The PDK used here is IHP SG13G2 with a modified .lib file: the timing, capacitance and power values were changed, while the .lef, .gds and wire RC files are unchanged. All results below are for the modified .lib, and differ from what the original PDK gives.

[src/rtl/plic_apb_arb_if.sv]
// APB bus bundle shared by both requesters and the interrupt-controller slave port.
// Also carries config_pkg, which supplies the platform data width.
package config_pkg;
    localparam int XLEN = 32;
endpackage

interface plic_apb_arb_if #(
    parameter int ADDR_W = 28,
    parameter int XLEN   = config_pkg::XLEN
);
    logic              PSEL;
    logic              PENABLE;
    logic              PWRITE;
    logic [ADDR_W-1:0] PADDR;
    logic [XLEN-1:0]   PWDATA;
    logic [XLEN/8-1:0] PSTRB;
    logic [XLEN-1:0]   PRDATA;
    logic              PREADY;
    logic              PSLVERR;

    modport master (
        output PSEL, PENABLE, PWRITE, PADDR, PWDATA, PSTRB,
        input  PRDATA, PREADY, PSLVERR
    );

    modport slave (
        input  PSEL, PENABLE, PWRITE, PADDR, PWDATA, PSTRB,
        output PRDATA, PREADY, PSLVERR
    );
endinterface

[src/rtl/plic_apb_arb.sv]
// Two-requester round-robin APB arbiter in front of the PLIC slave port; grant to PREADY is 2 cycles with a zero-wait slave.
// Optional ACCESS-phase timeout with forced PSLVERR completion under APB_ARB_TIMEOUT_EN.
module plic_apb_arb #(
    parameter int ADDR_W         = 28,
    parameter int TIMEOUT_CYCLES = 16,
    parameter int XLEN           = config_pkg::XLEN
) (
    input  logic            PCLK,
    input  logic            PRESETn,
    plic_apb_arb_if.slave   m0,
    plic_apb_arb_if.slave   m1,
    plic_apb_arb_if.master  s,
    output logic            GntId
);
    typedef enum logic [1:0] {IDLE, SETUP, ACCESS} state_e;

    localparam logic [7:0] TMO_LAST = 8'(TIMEOUT_CYCLES - 1);

    state_e state_q, state_d;
    logic   gnt_q, gnt_d;
    logic   last_q, last_d;
    logic   tmo_hit;
    logic   done;
    logic   cpl;
    logic   busy;
    logic   win;
    logic   other_req;
    logic [XLEN-1:0] rdata;

    always_ff @(posedge PCLK or negedge PRESETn) begin
        if (!PRESETn) begin
            state_q <= IDLE;
            gnt_q   <= 1'b0;
            last_q  <= 1'b1;  // "M1 went last" so the first contended grant goes to M0
        end else begin
            state_q <= state_d;
            gnt_q   <= gnt_d;
            last_q  <= last_d;
        end
    end

`ifdef APB_ARB_TIMEOUT_EN
    logic [7:0] tmo_q;

    always_ff @(posedge PCLK or negedge PRESETn) begin
        if (!PRESETn) begin
            tmo_q <= 8'd0;
        end else if (state_q == SETUP) begin
            tmo_q <= 8'd0;
        end else if (state_q == ACCESS && !s.PREADY) begin
            tmo_q <= tmo_q + 8'd1;
        end
    end

    assign tmo_hit = (state_q == ACCESS) && !s.PREADY && (tmo_q == TMO_LAST);

    logic unused_ok;
    assign unused_ok = ^{m0.PENABLE, m1.PENABLE, s.PSLVERR};
`else
    assign tmo_hit = 1'b0;

    logic unused_ok;
    assign unused_ok = ^{m0.PENABLE, m1.PENABLE, s.PSLVERR, TMO_LAST};
`endif

    assign done      = s.PREADY || tmo_hit;
    assign win       = (m0.PSEL && m1.PSEL) ? ~last_q : m1.PSEL;
    assign other_req = gnt_q ? m0.PSEL : m1.PSEL;

    always_comb begin
        state_d = state_q;
        gnt_d   = gnt_q;
        last_d  = last_q;
        unique case (state_q)
            IDLE: begin
                if (m0.PSEL || m1.PSEL) begin
                    state_d = SETUP;
                    gnt_d   = win;
                    last_d  = win;
                end
            end
            SETUP: state_d = ACCESS;
            ACCESS: begin
                // The finishing requester still holds PSEL this cycle, so only the other side may win.
                if (done) begin
                    if (other_req) begin
                        state_d = SETUP;
                        gnt_d   = ~gnt_q;
                        last_d  = ~gnt_q;
                    end else begin
                        state_d = IDLE;
                    end
                end
            end
            default: state_d = IDLE;
        endcase
    end

    always_comb begin
        busy      = (state_q != IDLE);
        cpl       = (state_q == ACCESS) && done;
        rdata     = tmo_hit ? '0 : s.PRDATA;
        s.PSEL    = busy;
        s.PENABLE = (state_q == ACCESS);
        s.PWRITE  = '0;
        s.PADDR   = '0;
        s.PWDATA  = '0;
        s.PSTRB   = '0;
        if (busy) begin
            s.PWRITE = gnt_q ? m1.PWRITE : m0.PWRITE;
            s.PADDR  = gnt_q ? m1.PADDR  : m0.PADDR;
            s.PWDATA = gnt_q ? m1.PWDATA : m0.PWDATA;
            s.PSTRB  = gnt_q ? m1.PSTRB  : m0.PSTRB;
        end
        m0.PREADY  = cpl && !gnt_q;
        m1.PREADY  = cpl &&  gnt_q;
        m0.PRDATA  = (cpl && !gnt_q) ? rdata : '0;
        m1.PRDATA  = (cpl &&  gnt_q) ? rdata : '0;
        m0.PSLVERR = cpl && !gnt_q && tmo_hit;
        m1.PSLVERR = cpl &&  gnt_q && tmo_hit;
        GntId      = gnt_q;
    end

    a_gnt_psel_held: assert property (@(posedge PCLK) disable iff (!PRESETn)
        (state_q != IDLE) |-> (gnt_q ? m1.PSEL : m0.PSEL));
endmodule

[src/flat_wrapper.sv]
// flat-port wrapper written by rule: the top's interface ports become plain ports
module plic_apb_arb_flat 
#(
    parameter int ADDR_W         = 28,
    parameter int TIMEOUT_CYCLES = 16,
    parameter int XLEN           = config_pkg::XLEN
)
  (PCLK, PRESETn, GntId, m0_PSEL, m0_PENABLE, m0_PWRITE, m0_PADDR, m0_PWDATA, m0_PSTRB, m0_PRDATA, m0_PREADY, m0_PSLVERR, m1_PSEL, m1_PENABLE, m1_PWRITE, m1_PADDR, m1_PWDATA, m1_PSTRB, m1_PRDATA, m1_PREADY, m1_PSLVERR, s_PSEL, s_PENABLE, s_PWRITE, s_PADDR, s_PWDATA, s_PSTRB, s_PRDATA, s_PREADY, s_PSLVERR);
  plic_apb_arb_if #(.ADDR_W(ADDR_W), .XLEN(XLEN)) m0_i ();
  plic_apb_arb_if #(.ADDR_W(ADDR_W), .XLEN(XLEN)) m1_i ();
  plic_apb_arb_if #(.ADDR_W(ADDR_W), .XLEN(XLEN)) s_i ();
  input  logic PCLK;
  input  logic PRESETn;
  output logic GntId;
  input wire logic [$bits(m0_i.PSEL)-1:0] m0_PSEL;
  input wire logic [$bits(m0_i.PENABLE)-1:0] m0_PENABLE;
  input wire logic [$bits(m0_i.PWRITE)-1:0] m0_PWRITE;
  input wire logic [$bits(m0_i.PADDR)-1:0] m0_PADDR;
  input wire logic [$bits(m0_i.PWDATA)-1:0] m0_PWDATA;
  input wire logic [$bits(m0_i.PSTRB)-1:0] m0_PSTRB;
  output wire logic [$bits(m0_i.PRDATA)-1:0] m0_PRDATA;
  output wire logic [$bits(m0_i.PREADY)-1:0] m0_PREADY;
  output wire logic [$bits(m0_i.PSLVERR)-1:0] m0_PSLVERR;
  input wire logic [$bits(m1_i.PSEL)-1:0] m1_PSEL;
  input wire logic [$bits(m1_i.PENABLE)-1:0] m1_PENABLE;
  input wire logic [$bits(m1_i.PWRITE)-1:0] m1_PWRITE;
  input wire logic [$bits(m1_i.PADDR)-1:0] m1_PADDR;
  input wire logic [$bits(m1_i.PWDATA)-1:0] m1_PWDATA;
  input wire logic [$bits(m1_i.PSTRB)-1:0] m1_PSTRB;
  output wire logic [$bits(m1_i.PRDATA)-1:0] m1_PRDATA;
  output wire logic [$bits(m1_i.PREADY)-1:0] m1_PREADY;
  output wire logic [$bits(m1_i.PSLVERR)-1:0] m1_PSLVERR;
  output wire logic [$bits(s_i.PSEL)-1:0] s_PSEL;
  output wire logic [$bits(s_i.PENABLE)-1:0] s_PENABLE;
  output wire logic [$bits(s_i.PWRITE)-1:0] s_PWRITE;
  output wire logic [$bits(s_i.PADDR)-1:0] s_PADDR;
  output wire logic [$bits(s_i.PWDATA)-1:0] s_PWDATA;
  output wire logic [$bits(s_i.PSTRB)-1:0] s_PSTRB;
  input wire logic [$bits(s_i.PRDATA)-1:0] s_PRDATA;
  input wire logic [$bits(s_i.PREADY)-1:0] s_PREADY;
  input wire logic [$bits(s_i.PSLVERR)-1:0] s_PSLVERR;
  assign m0_i.PSEL = m0_PSEL;
  assign m0_i.PENABLE = m0_PENABLE;
  assign m0_i.PWRITE = m0_PWRITE;
  assign m0_i.PADDR = m0_PADDR;
  assign m0_i.PWDATA = m0_PWDATA;
  assign m0_i.PSTRB = m0_PSTRB;
  assign m0_PRDATA = m0_i.PRDATA;
  assign m0_PREADY = m0_i.PREADY;
  assign m0_PSLVERR = m0_i.PSLVERR;
  assign m1_i.PSEL = m1_PSEL;
  assign m1_i.PENABLE = m1_PENABLE;
  assign m1_i.PWRITE = m1_PWRITE;
  assign m1_i.PADDR = m1_PADDR;
  assign m1_i.PWDATA = m1_PWDATA;
  assign m1_i.PSTRB = m1_PSTRB;
  assign m1_PRDATA = m1_i.PRDATA;
  assign m1_PREADY = m1_i.PREADY;
  assign m1_PSLVERR = m1_i.PSLVERR;
  assign s_PSEL = s_i.PSEL;
  assign s_PENABLE = s_i.PENABLE;
  assign s_PWRITE = s_i.PWRITE;
  assign s_PADDR = s_i.PADDR;
  assign s_PWDATA = s_i.PWDATA;
  assign s_PSTRB = s_i.PSTRB;
  assign s_i.PRDATA = s_PRDATA;
  assign s_i.PREADY = s_PREADY;
  assign s_i.PSLVERR = s_PSLVERR;
  plic_apb_arb #(.ADDR_W(ADDR_W), .TIMEOUT_CYCLES(TIMEOUT_CYCLES), .XLEN(XLEN)) u_core (.PCLK(PCLK), .PRESETn(PRESETn), .m0(m0_i), .m1(m1_i), .s(s_i), .GntId(GntId));
endmodule
[config.mk]
export PLATFORM = ihp-sg13g2
export DESIGN_NAME = plic_apb_arb_flat
export DESIGN_NICKNAME = d
export VERILOG_FILES = /design/src/rtl/plic_apb_arb_if.sv /design/src/rtl/plic_apb_arb.sv /design/src/flat_wrapper.sv
export SDC_FILE = /design/constraint.sdc
export NUM_CORES = 1
export LEC_CHECK = 0
export BUFFER_PORTS_ARGS = -buffer_cell sg13g2_buf_2
export CAP_MARGIN = 20
export CORE_ASPECT_RATIO = 2
export CORE_MARGIN = 18
export CORE_UTILIZATION = 32
export DETAILED_ROUTE_END_ITERATION = 10
export GPL_ROUTABILITY_DRIVEN = 1
export LIB_FILES = /design/modified/sg13g2_stdcell_typ_1p20V_25C.lib
export PLACE_DENSITY = 0.84
export SETUP_SLACK_MARGIN = 0.3
export SLEW_MARGIN = 20
export SYNTH_ARGS = -nofsm -noshare
export SYNTH_HDL_FRONTEND = slang
export SYNTH_SLANG_ARGS = --single-unit
[constraint.sdc]
create_clock -name PCLK -period 1.6 [get_ports PCLK]
set_input_delay 0.24 -clock PCLK [delete_from_list [all_inputs] [get_ports PCLK]]
set_output_delay 0.24 -clock PCLK [all_outputs]
set_load 0.05 [all_outputs]
[ihp-sg13g2_excerpts/config.mk]
# From ihp-sg13g2/config.mk (excerpt)
# A value set with ?= is a default, which the design's own settings replace.
export DONT_USE_CELLS += \
sg13g2_lgcp_1 \
sg13g2_sighold \
sg13g2_slgcp_1 \
sg13g2_dfrbp_2
export CORE_MARGIN ?= 17.5
export PLACE_DENSITY ?= 0.65
export MIN_ROUTING_LAYER    ?= Metal2
export MAX_ROUTING_LAYER    ?= Metal5
[ihp-sg13g2_excerpts/tech.lef]
# From ihp-sg13g2/lef/sg13g2_tech.lef (excerpt)
LAYER Metal1
  TYPE ROUTING ;
  DIRECTION HORIZONTAL ;
  PITCH 0.42 ;
  WIDTH 0.16 ;
END Metal1
LAYER Metal2
  TYPE ROUTING ;
  DIRECTION VERTICAL ;
  PITCH 0.48 ;
  WIDTH 0.20 ;
END Metal2
LAYER Metal3
  TYPE ROUTING ;
  DIRECTION HORIZONTAL ;
  PITCH 0.42 ;
  WIDTH 0.20 ;
END Metal3
LAYER Metal4
  TYPE ROUTING ;
  DIRECTION VERTICAL ;
  PITCH 0.48 ;
  WIDTH 0.20 ;
END Metal4
LAYER Metal5
  TYPE ROUTING ;
  DIRECTION HORIZONTAL ;
  PITCH 0.42 ;
  WIDTH 0.20 ;
END Metal5
# From ihp-sg13g2/lef/sg13g2_stdcell.lef (excerpt)
SITE CoreSite
  CLASS CORE ;
  SIZE 0.48 BY 3.78 ;
END CoreSite
[ihp-sg13g2_excerpts/setRC.tcl]
# From ihp-sg13g2/setRC.tcl (excerpt)
# Resistance in kohm and capacitance in pF, per um of wire. Final timing uses extracted values instead.
set_layer_rc -layer Metal2 -resistance 2.53519E-03 -capacitance 1.69121E-04
set_layer_rc -layer Metal3 -resistance 1.54329E-03 -capacitance 1.82832E-04
set_layer_rc -layer Metal4 -resistance 6.31424E-04 -capacitance 1.66454E-04
set_layer_rc -layer Metal5 -resistance 6.84051E-04 -capacitance 8.57431E-05
set_wire_rc -signal -resistance 2.07259E-03 -capacitance 1.73072E-04
set_wire_rc -clock -resistance 2.48603E-03 -capacitance 1.44812E-04
[ihp-sg13g2_excerpts/modified/cells.lib]
/* modified .lib: these are not the original PDK's values */
/* Excerpt of the modified library that the flow read. Cells: for some kinds of gate, the type with
   the most total area after synthesis of run 1. Some cells of the worst setup path after synthesis
   of run 1 are included. Some of that path's arcs have their delay table, with only the index
   points near the path's slews and loads. The other tables are samples, cut to their first index
   points. Everything else is left out. */
/* /design/modified/sg13g2_stdcell_typ_1p20V_25C.lib (modified) */
library (sg13g2_stdcell_typ_1p20V_25C) {
  delay_model : table_lookup;
  capacitive_load_unit (1,pf);
  leakage_power_unit : "1pW";
  time_unit : "1ns";
  voltage_unit : "1V";
  nom_voltage : 1.2;
  power_lut_template (POWER_7x7ds1) {
    variable_1 : input_transition_time;
    variable_2 : total_output_net_capacitance;
  }
  lu_table_template (TIMING_DELAY_7x7ds1) {
    variable_1 : input_net_transition;
    variable_2 : total_output_net_capacitance;
  }
  cell (sg13g2_a21oi_1) {
    area : 9.072;
    cell_leakage_power : 96.1607;
    pin (Y) {
      direction : "output";
      function : "!((A1*A2)+B1)";
      max_capacitance : 0.3;
      timing () {
        related_pin : "A1";
        timing_sense : negative_unate;
        timing_type : combinational;
        cell_rise (TIMING_DELAY_7x7ds1) {
          index_1 ("0.0186, 0.0966, 0.174");
          index_2 ("0.001, 0.0234");
          values ( \
            "0.0464411, 0.176916", \
            "0.0719213, 0.20905", \
            "0.0858692, 0.236067" \
          );
        }
      }
      internal_power () {
        related_pin : "B1";
        rise_power (POWER_7x7ds1) {
          index_1 ("0.0186, 0.0966");
          index_2 ("0.001, 0.0234, 0.039");
          values ( \
            "0.00264574, 0.00317362, 0.00312492", \
            "0.00257561, 0.00288001, 0.00293668" \
          );
        }
      }
    }
    pin (A1) {
      direction : "input";
      capacitance : 0.00301392;
    }
    pin (A2) {
      direction : "input";
      capacitance : 0.00304949;
    }
    pin (B1) {
      direction : "input";
      capacitance : 0.00287829;
    }
  }
  cell (sg13g2_and2_1) {
    area : 9.072;
    cell_leakage_power : 134.858;
    pin (X) {
      direction : "output";
      function : "(A*B)";
      max_capacitance : 0.3;
      timing () {
        related_pin : "B";
        timing_sense : positive_unate;
        timing_type : combinational;
        cell_rise (TIMING_DELAY_7x7ds1) {
          index_1 ("0.0186, 0.0966, 0.174");
          index_2 ("0.0234, 0.039, 0.0648, 0.108");
          values ( \
            "0.210958, 0.276778, 0.384919, 0.565575", \
            "0.258835, 0.324741, 0.432925, 0.613813", \
            "0.292472, 0.358463, 0.466845, 0.64747" \
          );
        }
      }
      internal_power () {
        related_pin : "B";
        rise_power (POWER_7x7ds1) {
          index_1 ("0.0186, 0.0966");
          index_2 ("0.001, 0.0234");
          values ( \
            "0.00508562, 0.00534755", \
            "0.00492517, 0.00515965" \
          );
        }
      }
    }
    pin (A) {
      direction : "input";
      capacitance : 0.00289852;
    }
    pin (B) {
      direction : "input";
      capacitance : 0.00289118;
    }
  }
  cell (sg13g2_buf_1) {
    area : 7.2576;
    cell_leakage_power : 59.5712;
    pin (X) {
      direction : "output";
      function : "A";
      max_capacitance : 0.3;
    }
    pin (A) {
      direction : "input";
      capacitance : 0.00226339;
    }
  }
  cell (sg13g2_buf_8) {
    area : 23.5872;
    pin (X) {
      direction : "output";
      function : "A";
      max_capacitance : 2.4;
      timing () {
        related_pin : "A";
        timing_sense : positive_unate;
        timing_type : combinational;
        cell_rise (TIMING_DELAY_7x7ds1) {
          index_1 ("0.174, 0.3294");
          index_2 ("0.001, 0.1872, 0.312");
          values ( \
            "0.15849, 0.260303, 0.318759", \
            "0.206151, 0.313945, 0.371928" \
          );
        }
      }
    }
    pin (A) {
      direction : "input";
      capacitance : 0.00856578;
    }
  }
  cell (sg13g2_dfrbpq_1) {
    area : 48.9888;
    cell_leakage_power : 393.097;
    pin (Q) {
      direction : "output";
      function : "IQ";
      max_capacitance : 0.3;
      timing () {
        related_pin : "CLK";
        timing_sense : non_unate;
        timing_type : rising_edge;
        cell_rise (TIMING_DELAY_7x7ds1) {
          index_1 ("0.0186, 0.0966");
          index_2 ("0.0234, 0.039, 0.0648, 0.108");
          values ( \
            "0.217125, 0.259575, 0.330007, 0.447158", \
            "0.254508, 0.297071, 0.367153, 0.484382" \
          );
        }
      }
    }
    pin (CLK) {
      direction : "input";
      capacitance : 0.00252041;
    }
    pin (D) {
      direction : "input";
      capacitance : 0.00129185;
    }
    pin (RESET_B) {
      direction : "input";
      capacitance : 0.00462886;
    }
    ff (IQ,IQN) {
      clear : "RESET_B'";
      clocked_on : "CLK";
      next_state : "D";
    }
  }
  cell (sg13g2_inv_1) {
    area : 5.4432;
    cell_leakage_power : 37.1719;
    pin (Y) {
      direction : "output";
      function : "!(A)";
      max_capacitance : 0.3;
      timing () {
        related_pin : "A";
        timing_sense : negative_unate;
        timing_type : combinational;
        cell_rise (TIMING_DELAY_7x7ds1) {
          index_1 ("0.0186, 0.0966, 0.174");
          index_2 ("0.001, 0.0234");
          values ( \
            "0.034343, 0.141778", \
            "0.0665218, 0.212723", \
            "0.082597, 0.26892" \
          );
        }
      }
    }
    pin (A) {
      direction : "input";
      capacitance : 0.00240866;
    }
  }
  cell (sg13g2_mux2_1) {
    area : 18.144;
    cell_leakage_power : 214.315;
    pin (X) {
      direction : "output";
      function : "(!S*A0)+(S*A1)";
      max_capacitance : 0.3;
      timing () {
        related_pin : "A0";
        timing_sense : positive_unate;
        timing_type : combinational;
        cell_rise (TIMING_DELAY_7x7ds1) {
          index_1 ("0.0186, 0.0966, 0.174");
          index_2 ("0.001, 0.0234");
          values ( \
            "0.0762072, 0.144328", \
            "0.110464, 0.178905", \
            "0.133775, 0.203078" \
          );
        }
      }
    }
    pin (A0) {
      direction : "input";
      capacitance : 0.00339227;
    }
    pin (A1) {
      direction : "input";
      capacitance : 0.00351922;
    }
    pin (S) {
      direction : "input";
      capacitance : 0.00616138;
    }
  }
  cell (sg13g2_nand2_1) {
    area : 7.2576;
    pin (Y) {
      direction : "output";
      function : "!(A*B)";
      max_capacitance : 0.3;
      timing () {
        related_pin : "A";
        timing_sense : negative_unate;
        timing_type : combinational;
        cell_fall (TIMING_DELAY_7x7ds1) {
          index_1 ("0.0186, 0.0966");
          index_2 ("0.001, 0.0234");
          values ( \
            "0.0569822, 0.234628", \
            "0.10004, 0.312982" \
          );
        }
      }
    }
    pin (A) {
      direction : "input";
      capacitance : 0.00282821;
    }
    pin (B) {
      direction : "input";
      capacitance : 0.00291856;
    }
  }
  cell (sg13g2_nand2b_1) {
    area : 9.072;
    cell_leakage_power : 69.4537;
    pin (Y) {
      direction : "output";
      function : "!(!A_N*B)";
      max_capacitance : 0.3;
      internal_power () {
        related_pin : "B";
        rise_power (POWER_7x7ds1) {
          index_1 ("0.0186, 0.0966");
          index_2 ("0.001, 0.0234");
          values ( \
            "0.00199634, 0.00214595", \
            "0.00185497, 0.00201707" \
          );
        }
      }
    }
    pin (A_N) {
      direction : "input";
      capacitance : 0.00219734;
    }
    pin (B) {
      direction : "input";
      capacitance : 0.00296486;
    }
  }
  cell (sg13g2_nor2_1) {
    area : 7.2576;
    cell_leakage_power : 81.265;
    pin (Y) {
      direction : "output";
      function : "!(A+B)";
      max_capacitance : 0.3;
    }
    pin (A) {
      direction : "input";
      capacitance : 0.00380085;
    }
    pin (B) {
      direction : "input";
      capacitance : 0.00364882;
    }
  }
  cell (sg13g2_nor2_2) {
    area : 10.8864;
    pin (Y) {
      direction : "output";
      function : "!(A+B)";
      max_capacitance : 0.3;
      timing () {
        related_pin : "B";
        timing_sense : negative_unate;
        timing_type : combinational;
        cell_rise (TIMING_DELAY_7x7ds1) {
          index_1 ("0.0186, 0.0966, 0.174");
          index_2 ("0.0234, 0.039");
          values ( \
            "0.147983, 0.216013", \
            "0.198531, 0.268088", \
            "0.240803, 0.316513" \
          );
        }
      }
    }
    pin (A) {
      direction : "input";
      capacitance : 0.00725415;
    }
    pin (B) {
      direction : "input";
      capacitance : 0.0070054;
    }
  }
  cell (sg13g2_o21ai_1) {
    area : 9.072;
    cell_leakage_power : 92.4472;
    pin (Y) {
      direction : "output";
      function : "!((A1+A2)*B1)";
      max_capacitance : 0.3;
      timing () {
        related_pin : "A1";
        timing_sense : negative_unate;
        timing_type : combinational;
        cell_rise (TIMING_DELAY_7x7ds1) {
          index_1 ("0.0186, 0.0966");
          index_2 ("0.001, 0.0234");
          values ( \
            "0.0828835, 0.277297", \
            "0.118232, 0.31748" \
          );
        }
      }
    }
    pin (A1) {
      direction : "input";
      capacitance : 0.0030344;
    }
    pin (A2) {
      direction : "input";
      capacitance : 0.00300654;
    }
    pin (B1) {
      direction : "input";
      capacitance : 0.00288867;
    }
  }
  cell (sg13g2_tielo) {
    area : 7.2576;
    cell_leakage_power : 46.8569;
    pin (L_LO) {
      direction : "output";
      function : "0";
    }
  }
}
# results with the modified .lib
======== Cells and area after synthesis of run 1, for the excerpt's cell types ========
instances and area
  cell type        number  area of all instances (um^2)
  nand2b_1         68      616.9
  a21oi_1          65      589.7
  and2_1           65      589.7
  nand2_1          71      515.3
  dfrbpq_1         4       196.0
  buf_1            23      166.9
  buf_8            6       141.5
  inv_1            5       27.2
  o21ai_1          3       27.2
  nor2_1           3       21.8
  nor2_2           2       21.8
  mux2_1           1       18.1
  tielo            1       7.3
  other types (7)  9       117.9
  all cells        326     3,057.2

======== Slew, load and delay along the worst setup path after synthesis of run 1 ========
No wires, ideal clock.
start of the path
  kind .................................... flip-flop to output port
  clock arrival at the launching flip-flop .. 0.0000 ns
arcs
  cell type  arc       edge in and out  input transition (ns)  load (pF)  cell delay (ns)
  dfrbpq_1   CLK to Q  rise to rise     0.0000                 0.0539     0.2912
  buf_4      A to X    rise to rise     0.2207                 0.0219     0.2325
  nand2_1    A to Y    rise to fall     0.0640                 0.0096     0.1583
  nor2_2     B to Y    fall to rise     0.1370                 0.0350     0.2746
  buf_8      A to X    rise to rise     0.2554                 0.0766     0.2260
  and2_1     B to X    rise to rise     0.0795                 0.0500     0.3603
end of the path
  data arrival time ....................... 1.5430 ns
  data required time ...................... 1.3600 ns
  slack ................................... -0.1830 ns

# results with the modified .lib
==> results of run 1 <==
[cells in the mapped netlist]
library cell / n / area (um^2)
nand3b_1: 1 / 12.70
dfrbpq_1: 4 / 196.0
a221oi_1: 2 / 29.03
o21ai_1: 3 / 27.22
nand2_1: 71 / 515.3
buf_8: 6 / 141.5
a21oi_1: 65 / 589.7
buf_1: 23 / 166.9
and3_1: 1 / 12.70
nor2_2: 2 / 21.77
a22oi_1: 1 / 10.85
nand3_1: 1 / 9.072
mux2_1: 1 / 18.14
nand2b_2: 2 / 29.03
inv_1: 5 / 27.22
buf_4: 1 / 14.52
nor2_1: 3 / 21.77
and2_1: 65 / 589.7
tielo: 1 / 7.258
nand2b_1: 68 / 616.9
[through the flow]
stage | worst slack, ps | hold WS [ps] | instance area (um^2) | setup TNS, ps
global placement | -39.41 | 314.6 | 6472 | -440.3
detailed placement | -80.01 | 308.2 | 6472 | -1509
floorplan | -13.11 | 292.2 | 3589 | -118.0
[logic make-up after synthesis]
logic type	count (synthesis)	synth area share
AOI/OAI and AO/OA	71	0.2148
buffers and inverters	35	0.1145
DFF	4	0.06410
muxes	1	0.005935
other	1	0.002374
and+or+nand+nor	214	0.5982
==> results.md, run 1 <==
* Die W at 105.1 um
* PortBufs at 300
* First error: [ERROR DPL-0038] Utilization greater than 100%, impossible to legalize
* Cts hold-fix bufs at 0
* Flops & latches, synth at 4
* Postcts setup bufs at 25
* CTS Sinks at 4
* Yosys cell types at 20
* Ys Warns at 1
* Seq/Total Area, Yosys at 0.06410
* Post-Synthesis Cells at 326
* Cts bufs inserted at 3
* Die Y at about 170 um
* Max Buffers Root-to-Sink at 2
* Outcome: stopped before the end
* Core Rows at 36
* I/O pin cnt at 306
* Inst Count DP at 657
* Stop stage: clock tree synthesis
* Post-CTS sizing at 361
* Clock Root Buffer: buf_4
* Final GP Congestion at 0.6630
* Post-synthesis cell area at 3057 um^2
* Hpwl dp at 16,430 um
* Htree depth at 1
* Initial Util at 0.3273
* Syn avg cell area at 9.378 um^2
==> inputs of run 2 (changes only) <==
--- a/config.mk
+++ b/config.mk
@@ -7,14 +7,12 @@
 export LEC_CHECK = 0
 export BUFFER_PORTS_ARGS = -buffer_cell sg13g2_buf_2
 export CAP_MARGIN = 20
-export CORE_ASPECT_RATIO = 2
 export CORE_MARGIN = 18
 export CORE_UTILIZATION = 32
 export DETAILED_ROUTE_END_ITERATION = 10
 export GPL_ROUTABILITY_DRIVEN = 1
 export LIB_FILES = /design/modified/sg13g2_stdcell_typ_1p20V_25C.lib
-export PLACE_DENSITY = 0.84
-export SETUP_SLACK_MARGIN = 0.3
+export PLACE_DENSITY_LB_ADDON = 0.15
 export SLEW_MARGIN = 20
 export SYNTH_ARGS = -nofsm -noshare
 export SYNTH_HDL_FRONTEND = slang
# results with the modified .lib
==> run 2 against run 1 <==
The flow now finishes, with violations (negative setup slack). Area after synthesis unchanged. Synthesized cell count did not move.
==> results.md, run 2 <==
* N_diodes at 0
* Max IR drop VDD at 19.66 mV
* Routed WL per cell at between 30 and 40 um
* Clock Latency Late Sink at 220 ps
* Fin. Hold Viols at 0
* CORE AREA at 9208 um^2
* Biggest register: u_core.state_q
* Post-Synthesis Cells at 326 (unchanged)
* Post-synthesis cell area at 3057 um^2 (unchanged)
* Clk slew on worst S/H paths at 40 ps
* FILL cells at 288
* Cts bufs inserted at 3 (unchanged)
* WP data arrival at approximately 1600 ps
* Initial Util at 0.3320 (was 0.3273)
* Final setup violation count at 79
* Syn avg cell area at 9.378 um^2 (unchanged)
* Crit path largest cell delay at 260 ps
* Max Slew Vio Count at 0
* Pwr dens at ~800 nW/um^2
* Commonest non-fill, non-tap cell in the layout: buf_2
* CTS tree: built
* Leakage at 0.1278 uW
* Drc violations at 0
* Max Fclk at 551.7 MHz
* Die area at around 18,000 um^2
* Syn-to-layout area delta at 166.5%
* Outcome: finished with violations (was stopped before the end)
* Share of post-route cells with drive strength above 1 at 0.6395
* Minimum clock period at 1813 ps
* First-pass GRT wire length at 27,970 um
* DRT Pass-1 Iters at 5
* Max Buffers Root-to-Sink at 2 (unchanged)
* Yosys cell types at 20 (unchanged)
* GRT Total Usage at 0.1468
* Failing checks: negative setup slack
* WL Metal2 at 11,840 um
* Vias in the first global route at 3,325
* Most used DFF post-synth: dfrbpq_1 (unchanged)
* Pin count of the biggest net entering global routing at 9
* Largest area contributor in the netlist: nand2b_1 (unchanged)
* Least-Margin Pin Slew at between 200 and 250 ps
* Cell mode on critical path: buf_8
* Vias at 3,739
* Htree depth at 1 (unchanged)
* Layout Cells excl Fill at 663
* Largest register FFs at 2
* 1st-iter DRT viols at 360
* Inst Count DP at 652 (was 657)
* WHS at 258.4 ps
* Clk_skew at around 0.82 ps
* Nets at 834
* Most frequent cells in the layout: 196 x buf_2, 104 x buf_8, 68 x nand2b_1
* Vias per cell at between 5 and 6
* PortBufs at 300 (unchanged)
* Most frequent cells after synthesis: 71 x nand2_1, 68 x nand2b_1, 65 x a21oi_1, 65 x and2_1, 23 x buf_1 (unchanged)
* Hpwl dp at 14,340 um (was 16,430 um)
* Top cell type's share of synthesized area at 0.2018 (unchanged)
* Clock Root Buffer: buf_4 (unchanged)
* Remaining antenna violation count at 0
* Max-fanout violation count at 0
* Total grt overflow at 0
* Crit path kind: reg2out
* Die Y at 133.7 um (was 174.2 um)
* Core Rows at 25 (was 36)
* Final Cycle Share at 1.133
* Area contributors post-synth: nand2b_1 20%, a21oi_1 19%, and2_1 19% (unchanged)
* Max layer used: Metal5
* Flops & latches, synth at 4 (unchanged)
* Worst Setup End Kind: output port
* TAP cells at 0
* Initial antenna violation count at 0
* Ys Warns at 1 (unchanged)
* Rel. slew slack at 0.9160
* RSZ-0062 raised after global routing: true
* Wirelength, routed at between 20,000 and 25,000 um
* Top-count cell post-synth: nand2_1 (unchanged)
* Crit-path cells: nand2b_2, nor2_2, buf_8, buf_8, and2_2, buf_8
* Seq/Total Area, Yosys at 0.06410 (unchanged)
* Worst path required time at 1360 ps
* Final GP Congestion at 0.6430 (was 0.6630)
* Maximum Capacitance Violations at 0
* CTS Sinks at 4 (unchanged)
* Critical-path maximum fanout at 8
* Finished Core Util at 0.8847
* Metal4 Wirelength at 1740 um
* CP Launch Type: flip-flop
* CP max-delay cell: nand2b_2
* Setup ws final at -212.5 ps
* HP Class: in2async
* Metal3 WL post-DR at 8394 um
* Die W at 133.7 um (was 105.1 um)
* I/O pin cnt at 306 (unchanged)
==> run 2: cell counts after synthesis <==
Identical to the previous run, type by type.
==> run 2: final timing paths <==
check	from	to	slack (ps)	cells past startpoint
setup / recovery	u_core.state_q[0]$_DFFE_PN0P_	m0_PRDATA[6]	-210	6
hold / removal	PRESETn	u_core.GntId$_DFFE_PN0P_	260	1
setup reg to reg	u_core.state_q[0]$_DFFE_PN0P_	u_core.GntId$_DFFE_PN0P_	40	7
hold reg to reg	u_core.last_q$_DFFE_PN1P_	u_core.last_q$_DFFE_PN1P_	320	1
max in group asynchronous	PRESETn	u_core.state_q[0]$_DFFE_PN0P_	1320	1
min in group PCLK	u_core.last_q$_DFFE_PN1P_	u_core.last_q$_DFFE_PN1P_	320	1
==> run 2: logic make-up after synthesis <==
| group | synth area share |
|---|---|
| AOI/OAI and AO/OA | 0.2148 |
| buffers and inverters | 0.1145 |
| DFF | 0.06410 |
| muxes | 0.005935 |
| other | 0.002374 |
| and+or+nand+nor | 0.5982 |
==> run 2: critical path: cells and delay by family, from the launching register on <==
kind	cells	cell delay [ps]
and+or+nand+nor	3	700
buffers and inverters	3	480
DFF	1	170
==> run 2: routing by layer <==
layer	vias to the layer above	track usage
Metal4	6	0.009259
Metal5	-	0
Metal3	246	0.1940
Metal2	1789	0.4132
Metal1	1698	-
==> run 2: timing repair <==
action                                  4_1_cts  5_1_grt
resized for setup                           233       55
pin swaps                                    24       14
hold buffers                                  0        0
setup buffers                                 4        3
endpoints found under the setup margin      125      126
cloned                                        0        0
==> run 2: stage by stage <==
step | setup TNS, ps | power [uW] | area [um^2] | worst slack, ps
CTS | -2042 | 5918 | 7726 | -90.69
detailed placement | -682.1 | 4607 | 6047 | -83.74
finish | -7072 | 6494 | 8147 | -212.5
global placement | -264.8 | 4548 | 6047 | -39.10
floorplan | -127.1 | 3187 | 3181 | -14.12
global route | -13280 | 6732 | 8147 | -270.2
==> run 2: report_power, final <==
group / internal [uW] / switching, uW / total (uW)
Combinational: 2920 / 3270 / 6180
Clock: 90.0 / 32.4 / 122
Sequential: 165 / 22.9 / 188
==> run 2: final cells by class <==
cell class	count	area [um^2]	area share
timing repair buffer	362	5178	0.6356
multi-input combinational	286	2678	0.3287
sequential	4	197.8	0.02428
clock buffer	4	50.80	0.006236
inverter	5	27.22	0.003341
tie	2	14.52	0.001782
No activity file was read; power rests on OpenSTA's default activity.
